==> src/rtl/errchk_pkg.sv <==
// errchk_pkg: state encoding, question LFSR taps and the expected-answer function
// shared by the challenge/response health-check scheduler.
package errchk_pkg;

   typedef enum logic [2:0] {
      IDLE     = 3'd0,
      WAIT_INT = 3'd1,
      ISSUE    = 3'd2,
      WAIT_ANS = 3'd3,
      EVAL     = 3'd4,
      SHUTDOWN = 3'd5
   } errchk_state_e;

   // Fibonacci x^4+x^3+1: feedback bit is value[3]^value[2]
   localparam logic [3:0] LFSR_TAPS = 4'b1100;

   function automatic logic [3:0] local_answer(input logic [3:0] q);
      return {q[2] ^ q[3], q[1] ^ q[2], q[0] ^ q[1], ~q[0]};
   endfunction

endpackage

==> src/rtl/question_lfsr.sv <==
// question_lfsr: 4-bit maximal-length question generator; steps once per advance pulse.
// A zero seed is replaced by 4'h1 so the register can never lock up at zero.
module question_lfsr
   import errchk_pkg::*;
#(
   parameter logic [3:0] SEED = 4'h9
) (
   input  logic       clk,
   input  logic       reset,
   input  logic       advance,
   output logic [3:0] value
);

   localparam logic [3:0] START = (SEED == 4'h0) ? 4'h1 : SEED;

   logic [3:0] value_r;

   // Shift register stepping on each issued question
   always_ff @(posedge clk or negedge reset) begin
      if (!reset) begin
         value_r <= START;
      end else if (advance) begin
         value_r <= {value_r[2:0], ^(value_r & LFSR_TAPS)};
      end else begin
         value_r <= value_r;
      end
   end

   assign value = value_r;

endmodule

==> src/rtl/challenge_scheduler.sv <==
// challenge_scheduler: issues timed challenges to OBC1, scores rounds and forces failover to OBC2.
// Build option ERRCHK_STATS_EN adds saturating total_pass/total_fail answer counters.
module challenge_scheduler
   import errchk_pkg::*;
#(
   parameter int unsigned ROUND_LEN   = 10,
   parameter int unsigned PASS_MIN    = 7,
   parameter int unsigned MAX_STRIKES = 3,
   parameter int unsigned INTERVAL    = 1000,
   parameter int unsigned TIMEOUT     = 255,
   parameter logic [3:0]  LFSR_SEED   = 4'h9
) (
   input  logic        clk,
   input  logic        reset,
   input  logic        enable,
   output logic [3:0]  question,
   output logic        q_valid,
   input  logic [3:0]  answerOBC,
   input  logic        a_valid,
   output logic        healthy,
   output logic [3:0]  strikes,
   output logic        override,
   output logic        shutdown_obc1,
   output logic [2:0]  state_o
`ifdef ERRCHK_STATS_EN
   ,
   output logic [15:0] total_pass,
   output logic [15:0] total_fail
`endif
);

   localparam logic [15:0] INT_LAST   = 16'(INTERVAL - 1);
   localparam logic [15:0] TO_LAST    = 16'(TIMEOUT - 1);
   localparam logic [8:0]  RND_LEN    = 9'(ROUND_LEN);
   localparam logic [7:0]  RND_FULL   = 8'(ROUND_LEN);
   localparam logic [7:0]  PASS_LIM   = 8'(PASS_MIN);
   localparam logic [3:0]  STRIKE_LIM = 4'(MAX_STRIKES);

   errchk_state_e state_r, state_nxt_s;
   logic [15:0]   int_cnt_r, to_cnt_r;
   logic [7:0]    issued_r, correct_r;
   logic [3:0]    question_r, strikes_r, strikes_nxt_s, lfsr_value_s;
   logic          q_valid_r, healthy_r, healthy_nxt_s, override_r;
   logic          issue_s, eval_s, ans_done_s, ans_ok_s;

   question_lfsr #(.SEED(LFSR_SEED)) u_lfsr (
      .clk     (clk),
      .reset   (reset),
      .advance (issue_s),
      .value   (lfsr_value_s)
   );

   // Next-state decode; a late answer wins over a simultaneous timeout
   always_comb begin
      state_nxt_s   = state_r;
      strikes_nxt_s = strikes_r;
      healthy_nxt_s = healthy_r;
      issue_s       = 1'b0;
      eval_s        = 1'b0;
      ans_done_s    = 1'b0;
      ans_ok_s      = 1'b0;
      if (state_r == SHUTDOWN) begin
         state_nxt_s = SHUTDOWN;
      end else if (!enable) begin
         state_nxt_s = IDLE;
      end else begin
         case (state_r)
            IDLE:     state_nxt_s = WAIT_INT;
            WAIT_INT: state_nxt_s = (int_cnt_r == INT_LAST) ? ISSUE : WAIT_INT;
            ISSUE: begin
               issue_s     = 1'b1;
               state_nxt_s = WAIT_ANS;
            end
            WAIT_ANS: begin
               if (a_valid || (to_cnt_r == TO_LAST)) begin
                  ans_done_s  = 1'b1;
                  ans_ok_s    = a_valid && (answerOBC == local_answer(question_r));
                  state_nxt_s = (({1'b0, issued_r} + 9'd1) >= RND_LEN) ? EVAL : WAIT_INT;
               end else begin
                  state_nxt_s = WAIT_ANS;
               end
            end
            EVAL: begin
               eval_s = 1'b1;
               if (correct_r == RND_FULL) begin
                  strikes_nxt_s = 4'd0;
               end else if (correct_r >= PASS_LIM) begin
                  strikes_nxt_s = strikes_r;
               end else if (strikes_r == 4'hF) begin
                  strikes_nxt_s = 4'hF;
               end else begin
                  strikes_nxt_s = strikes_r + 4'd1;
               end
               healthy_nxt_s = (correct_r >= PASS_LIM);
               state_nxt_s   = (strikes_nxt_s >= STRIKE_LIM) ? SHUTDOWN : WAIT_INT;
            end
            default:  state_nxt_s = IDLE;
         endcase
      end
   end

   // State, timers, round scoring and registered outputs
   always_ff @(posedge clk or negedge reset) begin
      if (!reset) begin
         state_r    <= IDLE;
         int_cnt_r  <= 16'd0;
         to_cnt_r   <= 16'd0;
         issued_r   <= 8'd0;
         correct_r  <= 8'd0;
         question_r <= 4'd0;
         q_valid_r  <= 1'b0;
         healthy_r  <= 1'b0;
         strikes_r  <= 4'd0;
         override_r <= 1'b0;
      end else begin
         state_r    <= state_nxt_s;
         int_cnt_r  <= ((state_r == WAIT_INT) && (state_nxt_s == WAIT_INT)) ? int_cnt_r + 16'd1 : 16'd0;
         to_cnt_r   <= ((state_r == WAIT_ANS) && (state_nxt_s == WAIT_ANS)) ? to_cnt_r + 16'd1 : 16'd0;
         q_valid_r  <= issue_s;
         question_r <= issue_s ? lfsr_value_s : question_r;
         override_r <= override_r | (state_nxt_s == SHUTDOWN);
         if (eval_s) begin
            issued_r  <= 8'd0;
            correct_r <= 8'd0;
            strikes_r <= strikes_nxt_s;
            healthy_r <= healthy_nxt_s;
         end else if (ans_done_s) begin
            issued_r  <= issued_r + 8'd1;
            correct_r <= correct_r + {7'd0, ans_ok_s};
         end else begin
            issued_r  <= issued_r;
            correct_r <= correct_r;
         end
      end
   end

`ifdef ERRCHK_STATS_EN
   logic [15:0] pass_r, fail_r;

   // Lifetime answer statistics; survive enable drops, saturate at all-ones
   always_ff @(posedge clk or negedge reset) begin
      if (!reset) begin
         pass_r <= 16'd0;
         fail_r <= 16'd0;
      end else if (ans_done_s && ans_ok_s) begin
         pass_r <= (pass_r == 16'hFFFF) ? pass_r : pass_r + 16'd1;
      end else if (ans_done_s) begin
         fail_r <= (fail_r == 16'hFFFF) ? fail_r : fail_r + 16'd1;
      end else begin
         pass_r <= pass_r;
         fail_r <= fail_r;
      end
   end

   assign total_pass = pass_r;
   assign total_fail = fail_r;
`endif

   assign question      = question_r;
   assign q_valid       = q_valid_r;
   assign healthy       = healthy_r;
   assign strikes       = strikes_r;
   assign override      = override_r;
   assign shutdown_obc1 = override_r;
   assign state_o       = state_r;

endmodule

==> config.mk <==
export PLATFORM = ihp-sg13g2
export DESIGN_NAME = challenge_scheduler
export DESIGN_NICKNAME = d
export VERILOG_FILES = /design/src/rtl/errchk_pkg.sv /design/src/rtl/question_lfsr.sv /design/src/rtl/challenge_scheduler.sv
export SDC_FILE = /design/constraint.sdc
export NUM_CORES = 1
export LEC_CHECK = 0
export ABC_AREA = 1
export BUFFER_PORTS_ARGS = -buffer_cell sg13g2_buf_4
export CAP_MARGIN = 20
export CORE_MARGIN = 25
export CORE_UTILIZATION = 35
export DETAILED_ROUTE_END_ITERATION = 7
export SLEW_MARGIN = 20
export SYNTH_ARGS = -nofsm -noshare
export SYNTH_HDL_FRONTEND = slang
export SYNTH_SLANG_ARGS = --single-unit
==> constraint.sdc <==
create_clock -name clk -period 2.1 [get_ports clk]
set_input_delay 0.42 -clock clk [delete_from_list [all_inputs] [get_ports clk]]
set_output_delay 0.42 -clock clk [all_outputs]
set_load 0.01 [all_outputs]
# Word level (Yosys, flattened, before mapping)
# Cells that the tools add are included.
# Widths: inputs -> output; s select.
[totals]
reg_bits = 66
input_bits = 8
output_inout_bits = 15
word_cells = 80
[classes]
add_sub_neg = 6
order_cmp = 3
eq_ne = 13
muxes = 33
bitwise_logic = 6
reduce_logical = 8
[ops]
columns = ["cell", "n"]
rows = [
  ["$add 16x1->16 const B", 2],
  ["$mux 16", 2],
  ["$mux 8", 4],
  ["$mux 4", 6],
  ["$eq 16x10->1 const B", 1],
  ["$eq 16x8->1 const B", 1],
  ["$mux 3", 5],
  ["$pmux 3 s5", 1],
  ["$mux 1", 14],
  ["$add 8x1->9 const B", 1],
  ["$eq 3x2->1 const B", 3],
  ["$eq 3x3->1 const B", 3],
  ["$ge 9x4->1 const B", 1],
  ["$add 8x1->8", 1],
  ["$add 8x1->8 const B", 1],
  ["$eq 8x4->1 const B", 1],
  ["$ge 8x3->1 const B", 1],
  ["$eq 3x1->1 const B", 2],
  ["$add 4x1->4 const B", 1],
  ["$eq 4x4->1", 1],
  ["$eq 4x4->1 const B", 1],
  ["$ge 4x2->1 const B", 1],
  ["$reduce_and 4->1", 1],
  ["$reduce_xor 4->1", 1],
  ["8 further kinds", 13],
]

# Logic depth before layout (Yosys ltp)
# Gate-level depths: netlist of the first run.
[logic_depth]
ltp_word = 15
mapped_depth = 12
ltp_nobuf = 12

# Modules after synthesis
# Synthesis of the first run repeated with hierarchy kept, for this count alone.
[hier_totals]
cells_unflattened = 372
hier_area_um2 = 5813.3
[modules_own_cells]
columns = ["mod", "n_inst", "cells_per_inst", "area_each_um2", "seq_area_each_um2"]
rows = [
  ["challenge_scheduler", 1, 354, 5497.6, 3037.3],
  ["question_lfsr", 1, 18, 315.7, 196.0],
]

# Worst setup path before layout of the first run
# OpenSTA, ideal clock, no wires.
[synth_path]
kind = "input -> register"
start = "input enable"
end = "register correct_r[7]"
setup_time_ns = 0.124
t_arrival_ns = 1.373
required_ns = 1.976
slack_ns = 0.603
cell_stages = 10
n_path_buf = 0
path_cell_list = "inv_1 nor4_2 nand3_1 nor2_1 nand3_1 nor3_2 nand2_1 nor2_1 xnor2_1 nor2_1"
[synth_between]
elab_chain_cells = 5
word_cells_on_any_way = 10
cone_classes = "add/sub: 1; mux: 8; reduce/logical: 1"
[synth_lines]
columns = ["item", "line", "rtl"]
rows = [
  ["start: declaration", "challenge_scheduler.sv:15", "input logic enable,"],
  ["$mux 1", "challenge_scheduler.sv:64", "end else if (!enable) begin"],
  ["$mux 1", "challenge_scheduler.sv:62", "if (state_r == SHUTDOWN) begin"],
  ["$add 8x1->8", "challenge_scheduler.sv:129", "correct_r <= correct_r + {7'd0, ans_ok_s};"],
  ["$mux 8", "challenge_scheduler.sv:127", "end else if (ans_done_s) begin"],
  ["$mux 8", "challenge_scheduler.sv:122", "if (eval_s) begin"],
  ["end signal: assignment", "challenge_scheduler.sv:129", ""],
  ["end signal: assignment", "challenge_scheduler.sv:132", "correct_r <= correct_r;"],
  ["end: declaration", "challenge_scheduler.sv:41", "logic [7:0] issued_r, correct_r;"],
]
# Several ways; a longest one is shown, not always the timed one. The select of a mux whose other input is x is not followed.
# A chain may end at the register's enable or synchronous reset.

# Final worst setup path of the first run
[layout_path]
start = "register to_cnt_r[2]"
end = "register to_cnt_r[3]"
[layout_between]
elab_chain_cells = 9
word_cells_on_any_way = 10
cone_classes = "add/sub: 1; eq/ne: 2; mux: 5; reduce/logical: 2"
[layout_lines]
columns = ["item", "line", "rtl"]
rows = [
  ["start: declaration", "challenge_scheduler.sv:40", "logic [15:0] int_cnt_r, to_cnt_r;"],
  ["start signal: assignment", "challenge_scheduler.sv:118", "to_cnt_r <= ((state_r == WAIT_ANS) && (state_nxt_s == WAIT_ANS)) ? to_cnt_r + 16'd1 : 16'd0;"],
  ["$eq 16x8->1", "challenge_scheduler.sv:75", "if (a_valid || (to_cnt_r == TO_LAST)) begin"],
  ["$logic_or 1x1->1", "challenge_scheduler.sv:75", ""],
  ["$mux 3", "challenge_scheduler.sv:75", ""],
  ["$pmux 3 s5", "challenge_scheduler.sv:67", "case (state_r)"],
  ["$mux 3", "challenge_scheduler.sv:64", ""],
  ["$mux 3", "challenge_scheduler.sv:62", ""],
  ["$eq 3x2->1", "challenge_scheduler.sv:118", ""],
  ["$logic_and 1x1->1", "challenge_scheduler.sv:118", ""],
  ["$mux 16 *", "challenge_scheduler.sv:118", ""],
]
# Every way passes the cells marked *; elsewhere a longest branch is shown, timed or not.

==> results of run 1 <==
-- per-stage QoR --
stage | hold slack, ns | std cells | total power [mW]
after global placement | 0.265 | 394 | 1.87
after global routing | 0.275 | 411 | 2.85
after CTS | 0.279 | 411 | 2.78
final | 0.275 | 411 | 2.75
after floorplan | 0.259 | 363 | 1.80
after detailed placement | 0.270 | 394 | 1.88
-- worst max-delay path, delay by kind of cell (launching register included) --
family	cells	cell delay [ns]
AND/OR/NAND/NOR	9	0.89
buffers and inverters	2	0.33
flip-flops	1	0.21
-- logic make-up (layout without fill, tap and decap cells) --
| kind of cell | after synthesis | in the layout | synth area share, % |
|---|---|---|---|
| multiplexers | 2 | 2 | 0.642 |
| XOR/XNOR | 10 | 10 | 2.57 |
| AO/OA/AOI/OAI | 34 | 34 | 5.65 |
| flip-flops | 64 | 64 | 55.4 |
| buffers and inverters | 60 | 108 | 6.03 |
| AND/OR/NAND/NOR | 193 | 193 | 29.7 |
-- power groups by stage --
stage | sequential (mW) | combinational (mW) | clock (mW)
after detailed placement | 1.73 | 0.143 | 0
after global routing | 1.72 | 0.158 | 0.975
after floorplan | 1.73 | 0.0717 | 0
after global placement | 1.73 | 0.140 | 0
after CTS | 1.72 | 0.144 | 0.917
final | 1.72 | 0.141 | 0.895
-- cells in the final DEF, fill, tap and decap left out, types with 2 or more instances in the layout --
cell type,instances
buf_8,16
nand4_1,8
o21ai_1,17
a21o_1,3
xor2_1,3
and2_1,4
and3_1,4
nor2_1,56
nor2_2,4
dfrbpq_1,64
mux2_1,2
nor4_1,2
nor3_1,39
nand3_1,12
a21oi_1,14
nor2b_1,7
buf_1,17
nand2b_1,4
buf_4,23
or2_1,2
nor3_2,4
xnor2_1,7
inv_1,52
nand2_2,2
nand3b_1,2
nand2_1,40
-- cell type report --
type                            instances  area [um^2]  share of cell area [%]
Clock buffer                           17          392                    6.09
Multi-Input combinational cell        239         2180                    33.9
Sequential cell                        64         3140                    48.7
Timing Repair Buffer                   39          443                    6.88
Inverter                               52          283                    4.40
-- Yosys cell counts (all sizes together) (7+ instances only) --
cell    count
nand3      12
dfrbpq     64
a21oi      14
nand4       8
buf         8
inv        52
nand2      42
nor3       43
nor2b       8
nor2       60
o21ai      17
xnor2       7
-- sequential cells by signal (all words and copies together) (netlist names), 2 cells and up --
signal	flops
correct_r	8
int_cnt_r	16
issued_r	8
question	2
state_o	3
strikes	4
to_cnt_r	16
u_lfsr.value	4
-- layer usage --
metal   global-route usage [%]  wire length (um)
Metal5                       0                 0
Metal4                       0                18
Metal3                    7.02              4000
Metal2                    9.71              4680
-- final timing paths --
path | from | cells past startpoint | end | slack, ns
max in group asynchronous | reset | 3 | u_lfsr.value[0]$_DFFE_PN1P_ | 1.28
max reg2reg | to_cnt_r[2]$_DFF_PN0_ | 11 | to_cnt_r[3]$_DFF_PN0_ | 0.55
min in group asynchronous | reset | 1 | issued_r[5]$_DFFE_PN0P_ | 0.30
min | u_lfsr.value[0]$_DFFE_PN1P_ | 1 | u_lfsr.value[1]$_DFFE_PN0P_ | 0.27
max | to_cnt_r[2]$_DFF_PN0_ | 11 | to_cnt_r[3]$_DFF_PN0_ | 0.55
min reg2reg | u_lfsr.value[0]$_DFFE_PN1P_ | 1 | u_lfsr.value[1]$_DFFE_PN0P_ | 0.27
==> flow_metrics.py, run 1 <==
metrics = {
    "status": {
        "status": "finished, violations left",
        "violations": "fanout limit",
    },
    "floorplanning": {
        "dieArea_mm2": 0.0314,
        "die_h_um": 177,
        "fp.coreArea_mm2": 0.0157,
        "initial_core_util_pct": 35.9,
        "die-width_um": 177,
        "ios": 23,
        "num_rows": 33,
        "tapCellCount": 0,
    },
    "setup_path": {
        "cp_common_cell": "nand2_1",
        "critPathArrivalTime_ns": 1.75,
        "critPathSlowestCell": "dfrbpq_1",
        "end_kind": "flop",
        "worstPathRequired_ns": 2.30,
        "worstPathMaxFanout": 8,
        "crit_path_start_kind": "flop",
        "path_class": "reg -> reg",
        "max_stage_delay_ns": 0.21,
        "crit_chain": "nand4_1 > nor2_1 > nand4_1 > nand2b_1 > nand2_1 > nand2_1 > nand2_1 > and2_1 > inv_1 > buf_1 > nor3_1",
    },
    "power_and_ir_drop": {
        "power_frac_seq_pct": 62.4,
        "powerDensity_mw_per_mm2": 428,
        "p_int_mw": 2.33,
        "p_sw_mw": 0.426,
        "ir_drop_mv": 6.24,
        "netSwitchingFraction_pct": 15.5,
        "leakage_nw": 612,
        "power_frac_comb_pct": 5.1,
        "clkPwrFrac_pct": 32.5,
    },
    "synth": {
        "synth.avg_cell_area_um2": 15.6,
        "syn_area_mm2": 0.00566,
        "synth_top_cell_by_area": "dfrbpq_1",
        "synthFlopType": "dfrbpq_1",
        "syn-num-nets": 371,
        "synth_seq_area_share_pct": 55.4,
        "synth-seq-cells": 64,
        "yosys.cell_types.count": 27,
        "netlist_instances": 363,
        "yosys-top-cells-area": "dfrbpq_1 (55%), nor2_1 (7.2%), nor3_1 (6.3%)",
        "synth.top_cell.area_share_pct": 55.4,
        "yosys_warnings": 1,
    },
    "final_layout": {
        "num-nets-final": 421,
        "finish.utilization_pct": 40.8,
        "syn_to_final_growth_pct": 13.7,
        "nFillCells": 976,
        "drive_above_1_share_pct": 12.7,
        "stdcell_area_mm2": 0.00643,
        "insertedDiodeCount": 0,
    },
    "detailed_routing": {
        "wire_per_inst_um": 21.2,
        "vias_per_cell": 5.80,
        "ant_nets": 0,
        "dr_total_vias": 2382,
        "drc": 0,
        "routed_wl_mm": 8.70,
        "drtIter0Drc": 144,
        "firstDrtPassIters": 4,
    },
    "timing": {
        "setup_viol_count_final": 0,
        "fin_crit_sh_pct": 73.9,
        "min_period_ns": 1.55,
        "slew_headroom_pct": 90.1,
        "max_freq_mhz": 645,
        "rsz0062_at_grt": "no",
        "worst_pin_slew_ns": 0.247,
        "fin_worst_skew_ns": 0.00250,
        "tns_ns": 0,
        "finalWorstSetupSlack_ns": 0.549,
        "drv_fanout": 1,
        "hold_viol_final": 0,
        "slew_violations": 0,
    },
    "clock_tree": {
        "cts_tree": "built",
        "clk_pin_slew_ns": 0.03,
        "cts_hold_buffers": 0,
        "cts_resized": 0,
        "clock_tree.buffer_depth": 2,
        "postCtsSetupBuffers": 0,
        "numCtsBuffers": 17,
        "clk_latency_ns": 0.33,
        "cts.sinks": 64,
        "cts_max_level": 4,
        "root_buffer": "buf_4",
    },
    "global_route": {
        "antenna_found_initial": 0,
        "grt_first_pass_wirelength_mm": 14.7,
        "grtUsageTotal_pct": 4.11,
        "grt-ovfl-total": 0,
        "grt_pass1_vias": 2514,
        "grt_max_degree": 17,
    },
    "hold_path": {
        "min_path_type": "reg -> reg",
    },
    "place": {
        "routabilityCongestion": 0.474,
        "placed_cell_area_mm2": 0.00604,
        "port_buffers": 22,
        "detailedPlacementHpwl_mm": 6.81,
        "post-place-ws_ns": 0.391,
    },
    "flow_run": {
        "maxCapViolCount": 0,
    },
}
No activity file was read; power rests on OpenSTA's default activity.
==> run 2: changes to the inputs <==
==> constraint.sdc (replaced) <==
create_clock -name clk -period 1.5 [get_ports clk]
set_input_delay 0.3 -clock clk [delete_from_list [all_inputs] [get_ports clk]]
set_output_delay 0.3 -clock clk [all_outputs]
set_load 0.01 [all_outputs]
==> flow_metrics.py, run 2 (synthesis results as in run 1) <==
metrics = {
    "setup_path": {
        "cp_common_cell": "nor3_2",
        "path_class": "reg -> reg",
        "end_kind": "flop",
        "worstPathMaxFanout": 4,
        "max_stage_delay_ns": 0.19,
        "crit_path_start_kind": "flop",
        "r2r-start": "int_cnt_r[1]$_DFF_PN0_",
        "critPathSlowestCell": "dfrbpq_2",
        "crit_start": "int_cnt_r[1]$_DFF_PN0_",
        "r2r.worst_path.cells": 10,
        "path_buf_inv": 1,
        "critPathArrivalTime_ns": 1.65,
        "critPathTopFamily": "simple AND/OR/NAND/NOR gates",
        "worstPathRequired_ns": 1.71,
        "rrSetupSlack_ns": 0.06,
        "crit_chain": "nand2_2 > nor3_2 > nand4_1 > buf_2 > nor3_2 > nand4_1 > nor3_2 > nand2_2 > nand2b_2 > nor2b_2",
        "cp_num_cells": 10,
    },
    "floorplanning": {
        "die-width_um": 177,
        "fp.coreArea_mm2": 0.0157,
        "num_rows": 33,
        "tapCellCount": 0,
        "ios": 23,
        "initial_core_util_pct": 35.9,
        "die_h_um": 177,
        "dieArea_mm2": 0.0314,
    },
    "global_route": {
        "antenna_found_initial": 0,
        "grt_max_degree": 17,
        "grt_pass1_vias": 2547,
        "grt_first_pass_wirelength_mm": 14.5,
        "grt-ovfl-total": 0,
        "grtUsageTotal_pct": 4.06,
    },
    "final_layout": {
        "layout_commonest_cell": "dfrbpq_1",
        "stdcell_count": 436,
        "nFillCells": 959,
        "insertedDiodeCount": 0,
        "reg_top3": "int_cnt_r (16), to_cnt_r (16)",
        "final_cell_mix": "dfrbpq_1 (62), nor2_1 (55), inv_1 (51), nand2_1 (40), nor3_1 (38)",
        "num-nets-final": 446,
        "drive_above_1_share_pct": 14.7,
        "syn_to_final_growth_pct": 17.5,
    },
    "clock_tree": {
        "clk_latency_ns": 0.33,
        "cts_max_level": 4,
        "clock_tree.buffer_depth": 2,
        "numCtsBuffers": 17,
        "clk_pin_slew_ns": 0.03,
        "root_buffer": "buf_4",
        "cts.sinks": 64,
        "cts_hold_buffers": 0,
        "cts_tree": "built",
    },
    "power_and_ir_drop": {
        "power_mw": 3.86,
        "netSwitchingFraction_pct": 15.4,
        "clkPwrFrac_pct": 32.4,
        "power_frac_seq_pct": 62.3,
        "powerDensity_mw_per_mm2": 581,
        "p_sw_mw": 0.594,
        "p_int_mw": 3.26,
        "power_frac_comb_pct": 5.3,
        "leakage_nw": 603,
        "ir_drop_mv": 11.0,
    },
    "status": {
        "violations": "fanout limit",
        "status": "finished, violations left",
    },
    "timing": {
        "rsz0062_at_grt": "yes",
        "fin_crit_sh_pct": 95.8,
        "max_freq_mhz": 696,
        "fin_worst_skew_ns": 0.00393,
        "worst_pin_slew_ns": 0.220,
        "setup_viol_count_final": 0,
        "hold_viol_final": 0,
        "slew_headroom_pct": 91.2,
        "drv_fanout": 1,
        "slew_violations": 0,
        "min_period_ns": 1.44,
    },
    "place": {
        "detailedPlacementHpwl_mm": 6.76,
        "routabilityCongestion": 0.479,
        "dp_cells": 411,
        "port_buffers": 22,
    },
    "detailed_routing": {
        "ant_nets": 0,
        "vias_per_cell": 5.70,
        "dr_total_vias": 2487,
        "firstDrtPassIters": 4,
        "drc": 0,
        "wire_per_inst_um": 20.2,
        "routed_wl_mm": 8.82,
        "drtIter0Drc": 133,
    },
    "flow_run": {
        "maxCapViolCount": 0,
    },
    "hold_path": {
        "min_path_type": "in -> async",
    },
}
==> run 2: changes by cell type in the layout (fill, tap and decap cells not counted), sizes merged <==
cell  before  now
buf       56   81
==> run 2: power groups by stage <==
stage	clock network [mW]	registers (mW)	logic, mW
after floorplan	0	2.42	0.100
after global placement	0	2.42	0.200
after detailed placement	0	2.43	0.202
after CTS	1.27	2.40	0.203
after global routing	1.35	2.41	0.227
final	1.25	2.40	0.203
==> run 2: repair_timing <==
item | in CTS | in global routing
resized for setup | 0 | 5
setup buffers | 0 | 8
endpoints found under the setup margin | 0 | 9
==> run 2: area by class of cell <==
class                   instances  area, um^2  share of cell area, %
multi-input cells             239        2190                   33.0
repair buffers                 64         637                   9.59
inverters                      52         285                   4.29
clock buffers                  17         392                   5.90
flip-flops and latches         64        3140                   47.3
==> run 2: worst paths after layout <==
check,to
setup / recovery,int_cnt_r[15]$_DFF_PN0_
hold / removal,issued_r[7]$_DFFE_PN0P_
setup reg to reg,int_cnt_r[15]$_DFF_PN0_
hold reg to reg,u_lfsr.value[1]$_DFFE_PN0P_
max in group asynchronous,to_cnt_r[13]$_DFF_PN0_
min in group clk,state_o[1]$_DFF_PN0_
==> run 2: layer usage <==
metal | global-route usage (%) | up-vias | wire length [um]
Metal5 | 0 | - | 0
Metal4 | 0 | 0 | 62
Metal3 | 6.79 | 22 | 4020
Metal2 | 9.78 | 1095 | 4730
Metal1 | - | 1370 | -
==> run 2: stage by stage <==
stage / setup WS, ns / util [%] / hold WS, ns / setup TNS, ns / area, um^2
5_1_grt: -0.0913 / 42.2 / 0.166 / -0.199 / 6640
3_5_place_dp: 0.0430 / 39.2 / 0.268 / 0 / 6170
6_report: 0.0632 / 42.2 / 0.187 / 0 / 6640
3_3_place_gp: 0.0718 / 39.2 / 0.264 / 0 / 6170
4_1_cts: 0.0788 / 41.7 / 0.179 / 0 / 6570
2_1_floorplan: 0.123 / - / 0.259 / 0 / 5660
==> run 3: changes to the inputs <==
--- a/config.mk
+++ b/config.mk
@@ -10,6 +10,7 @@
 export CAP_MARGIN = 20
 export CORE_MARGIN = 25
 export CORE_UTILIZATION = 35
+export CTS_BUF_LIST = sg13g2_buf_8 sg13g2_buf_16
 export DETAILED_ROUTE_END_ITERATION = 7
 export SLEW_MARGIN = 20
 export SYNTH_ARGS = -nofsm -noshare
==> flow_metrics.py, run 3 (synthesis results as in run 1) <==
metrics = {
    "status": {
        "status": "finished, violations left",
        "violations": "fanout limit",
    },
    "final_layout": {
        "seqCellArea_mm2": 0.00314,
        "finish.utilization_pct": 44.4,
        "stdcell_area_mm2": 0.00700,
        "final_cell_mix": "dfrbpq_1 (62), nor2_1 (55), inv_1 (52), nand2_1 (40), nor3_1 (39)",
        "layout_commonest_cell": "dfrbpq_1",
        "nFillCells": 935,
        "insertedDiodeCount": 0,
        "reg_top3": "int_cnt_r (16), to_cnt_r (16)",
        "num-nets-final": 447,
        "drive_above_1_share_pct": 14.2,
        "multiInputGateArea_mm2": 0.00218,
        "syn_to_final_growth_pct": 23.7,
    },
    "global_route": {
        "grt_max_degree": 17,
        "grt_pass1_vias": 2537,
        "antenna_found_initial": 0,
        "grtUsageTotal_pct": 4.15,
        "grt-ovfl-total": 0,
        "grt_first_pass_wirelength_mm": 14.6,
    },
    "setup_path": {
        "rrSetupSlack_ns": 0.06,
        "critPathTopFamily": "simple AND/OR/NAND/NOR gates",
        "worstPathRequired_ns": 1.67,
        "r2r_end": "int_cnt_r[15]$_DFF_PN0_",
        "critPathSlowestCell": "dfrbpq_2",
        "max_stage_delay_ns": 0.19,
        "r2r.worst_path.cells": 10,
        "worstPathMaxFanout": 4,
        "path_class": "reg -> reg",
        "path_buf_inv": 1,
        "crit_path_start_kind": "flop",
        "critPathArrivalTime_ns": 1.61,
        "crit_chain": "nand2_2 > nor3_2 > nand4_1 > buf_2 > nor3_2 > nand4_1 > nor3_2 > nand2_2 > nand2b_2 > nor2b_2",
        "cp_common_cell": "nor3_2",
        "end_kind": "flop",
        "r2r-start": "int_cnt_r[1]$_DFF_PN0_",
    },
    "detailed_routing": {
        "wl_metal4_um": 38,
        "routed_wl_mm": 8.89,
        "dr_total_vias": 2481,
        "drtIter0Drc": 140,
        "firstDrtPassIters": 4,
        "vias_per_cell": 5.68,
        "wl_metal2_mm": 4.80,
        "ant_nets": 0,
        "drc": 0,
        "wire_per_inst_um": 20.3,
        "metal3_length_mm": 4.05,
    },
    "floorplanning": {
        "ios": 23,
        "initial_core_util_pct": 35.9,
        "die_h_um": 177,
        "dieArea_mm2": 0.0314,
        "fp.coreArea_mm2": 0.0157,
        "num_rows": 33,
        "tapCellCount": 0,
        "die-width_um": 177,
    },
    "place": {
        "port_buffers": 22,
        "placed_cell_area_mm2": 0.00617,
        "routabilityCongestion": 0.479,
        "detailedPlacementHpwl_mm": 6.76,
        "post-place-ws_ns": 0.0430,
    },
    "clock_tree": {
        "cts.sinks": 64,
        "clk_latency_ns": 0.29,
        "numCtsBuffers": 17,
        "clock_tree.buffer_depth": 2,
        "root_buffer": "buf_8",
        "cts_max_level": 4,
        "cts_tree": "built",
        "clk_pin_slew_ns": 0.03,
    },
    "timing": {
        "drv_fanout": 1,
        "slew_headroom_pct": 90.7,
        "finalWorstSetupSlack_ns": 0.0600,
        "hold_ws_ns": 0.228,
        "fin_crit_sh_pct": 96.0,
        "worst_pin_slew_ns": 0.233,
        "setup_viol_count_final": 0,
        "hold_viol_final": 0,
        "max_freq_mhz": 694,
        "min_period_ns": 1.44,
        "slew_violations": 0,
        "fin_worst_skew_ns": 0.00434,
        "tns_ns": 0,
        "rsz0062_at_grt": "yes",
    },
    "power_and_ir_drop": {
        "ir_drop_mv": 14.9,
        "leakage_nw": 592,
        "powerDensity_mw_per_mm2": 683,
    },
    "hold_path": {
        "min_path_type": "in -> async",
    },
    "flow_run": {
        "maxCapViolCount": 0,
    },
}
-- run 3: layout make-up --
| class | instances | share of cell area [%] |
|---|---|---|
| repair buffers | 65 | 9.20 |
| clock buffers | 17 | 10.7 |
| flip-flops and latches | 64 | 44.9 |
| inverters | 52 | 4.04 |
| multi-input cells | 239 | 31.2 |
-- run 3: through the flow --
step / std cells / total power [mW]
4_1_cts: 428 / 4.81
3_5_place_dp: 411 / 2.63
5_1_grt: 437 / 4.92
3_3_place_gp: 411 / 2.62
2_1_floorplan: 363 / 2.52
6_report: 437 / 4.78
-- run 3: worst max-delay path by stage --
stage,startpoint,end,slack [ns],depth (start not counted)
2_1_floorplan,enable,correct_r[7]$_DFFE_PN0P_,0.12,10
3_3_place_gp,enable,correct_r[7]$_DFFE_PN0P_,0.07,11
3_5_place_dp,enable,correct_r[7]$_DFFE_PN0P_,0.04,11
4_1_cts,int_cnt_r[0]$_DFF_PN0_,int_cnt_r[15]$_DFF_PN0_,0.08,9
5_1_grt,int_cnt_r[1]$_DFF_PN0_,int_cnt_r[15]$_DFF_PN0_,-0.09,10
6_report,int_cnt_r[1]$_DFF_PN0_,int_cnt_r[15]$_DFF_PN0_,0.06,10
-- run 3: timing repair --
| action | CTS | global route |
|---|---|---|
| setup buffers | 0 | 9 |
| gates resized for setup | 0 | 3 |
| endpoints found under the hold margin | 0 | 0 |
| hold buffers | 0 | 0 |
| endpoints found under the setup margin | 0 | 21 |
-- run 3: report_power, final --
group          switching [mW]  total [mW]  internal (mW)
Combinational           0.111       0.204         0.0931
Clock                   0.579        2.17           1.59
Sequential             0.0354        2.41           2.37
Total                   0.726        4.78           4.06
-- run 3: metal layers --
layer   share of wire [%]  GRT usage (%)
Metal5                  0              0
Metal4               0.43              0
Metal3                 46           6.92
Metal2                 54           10.0
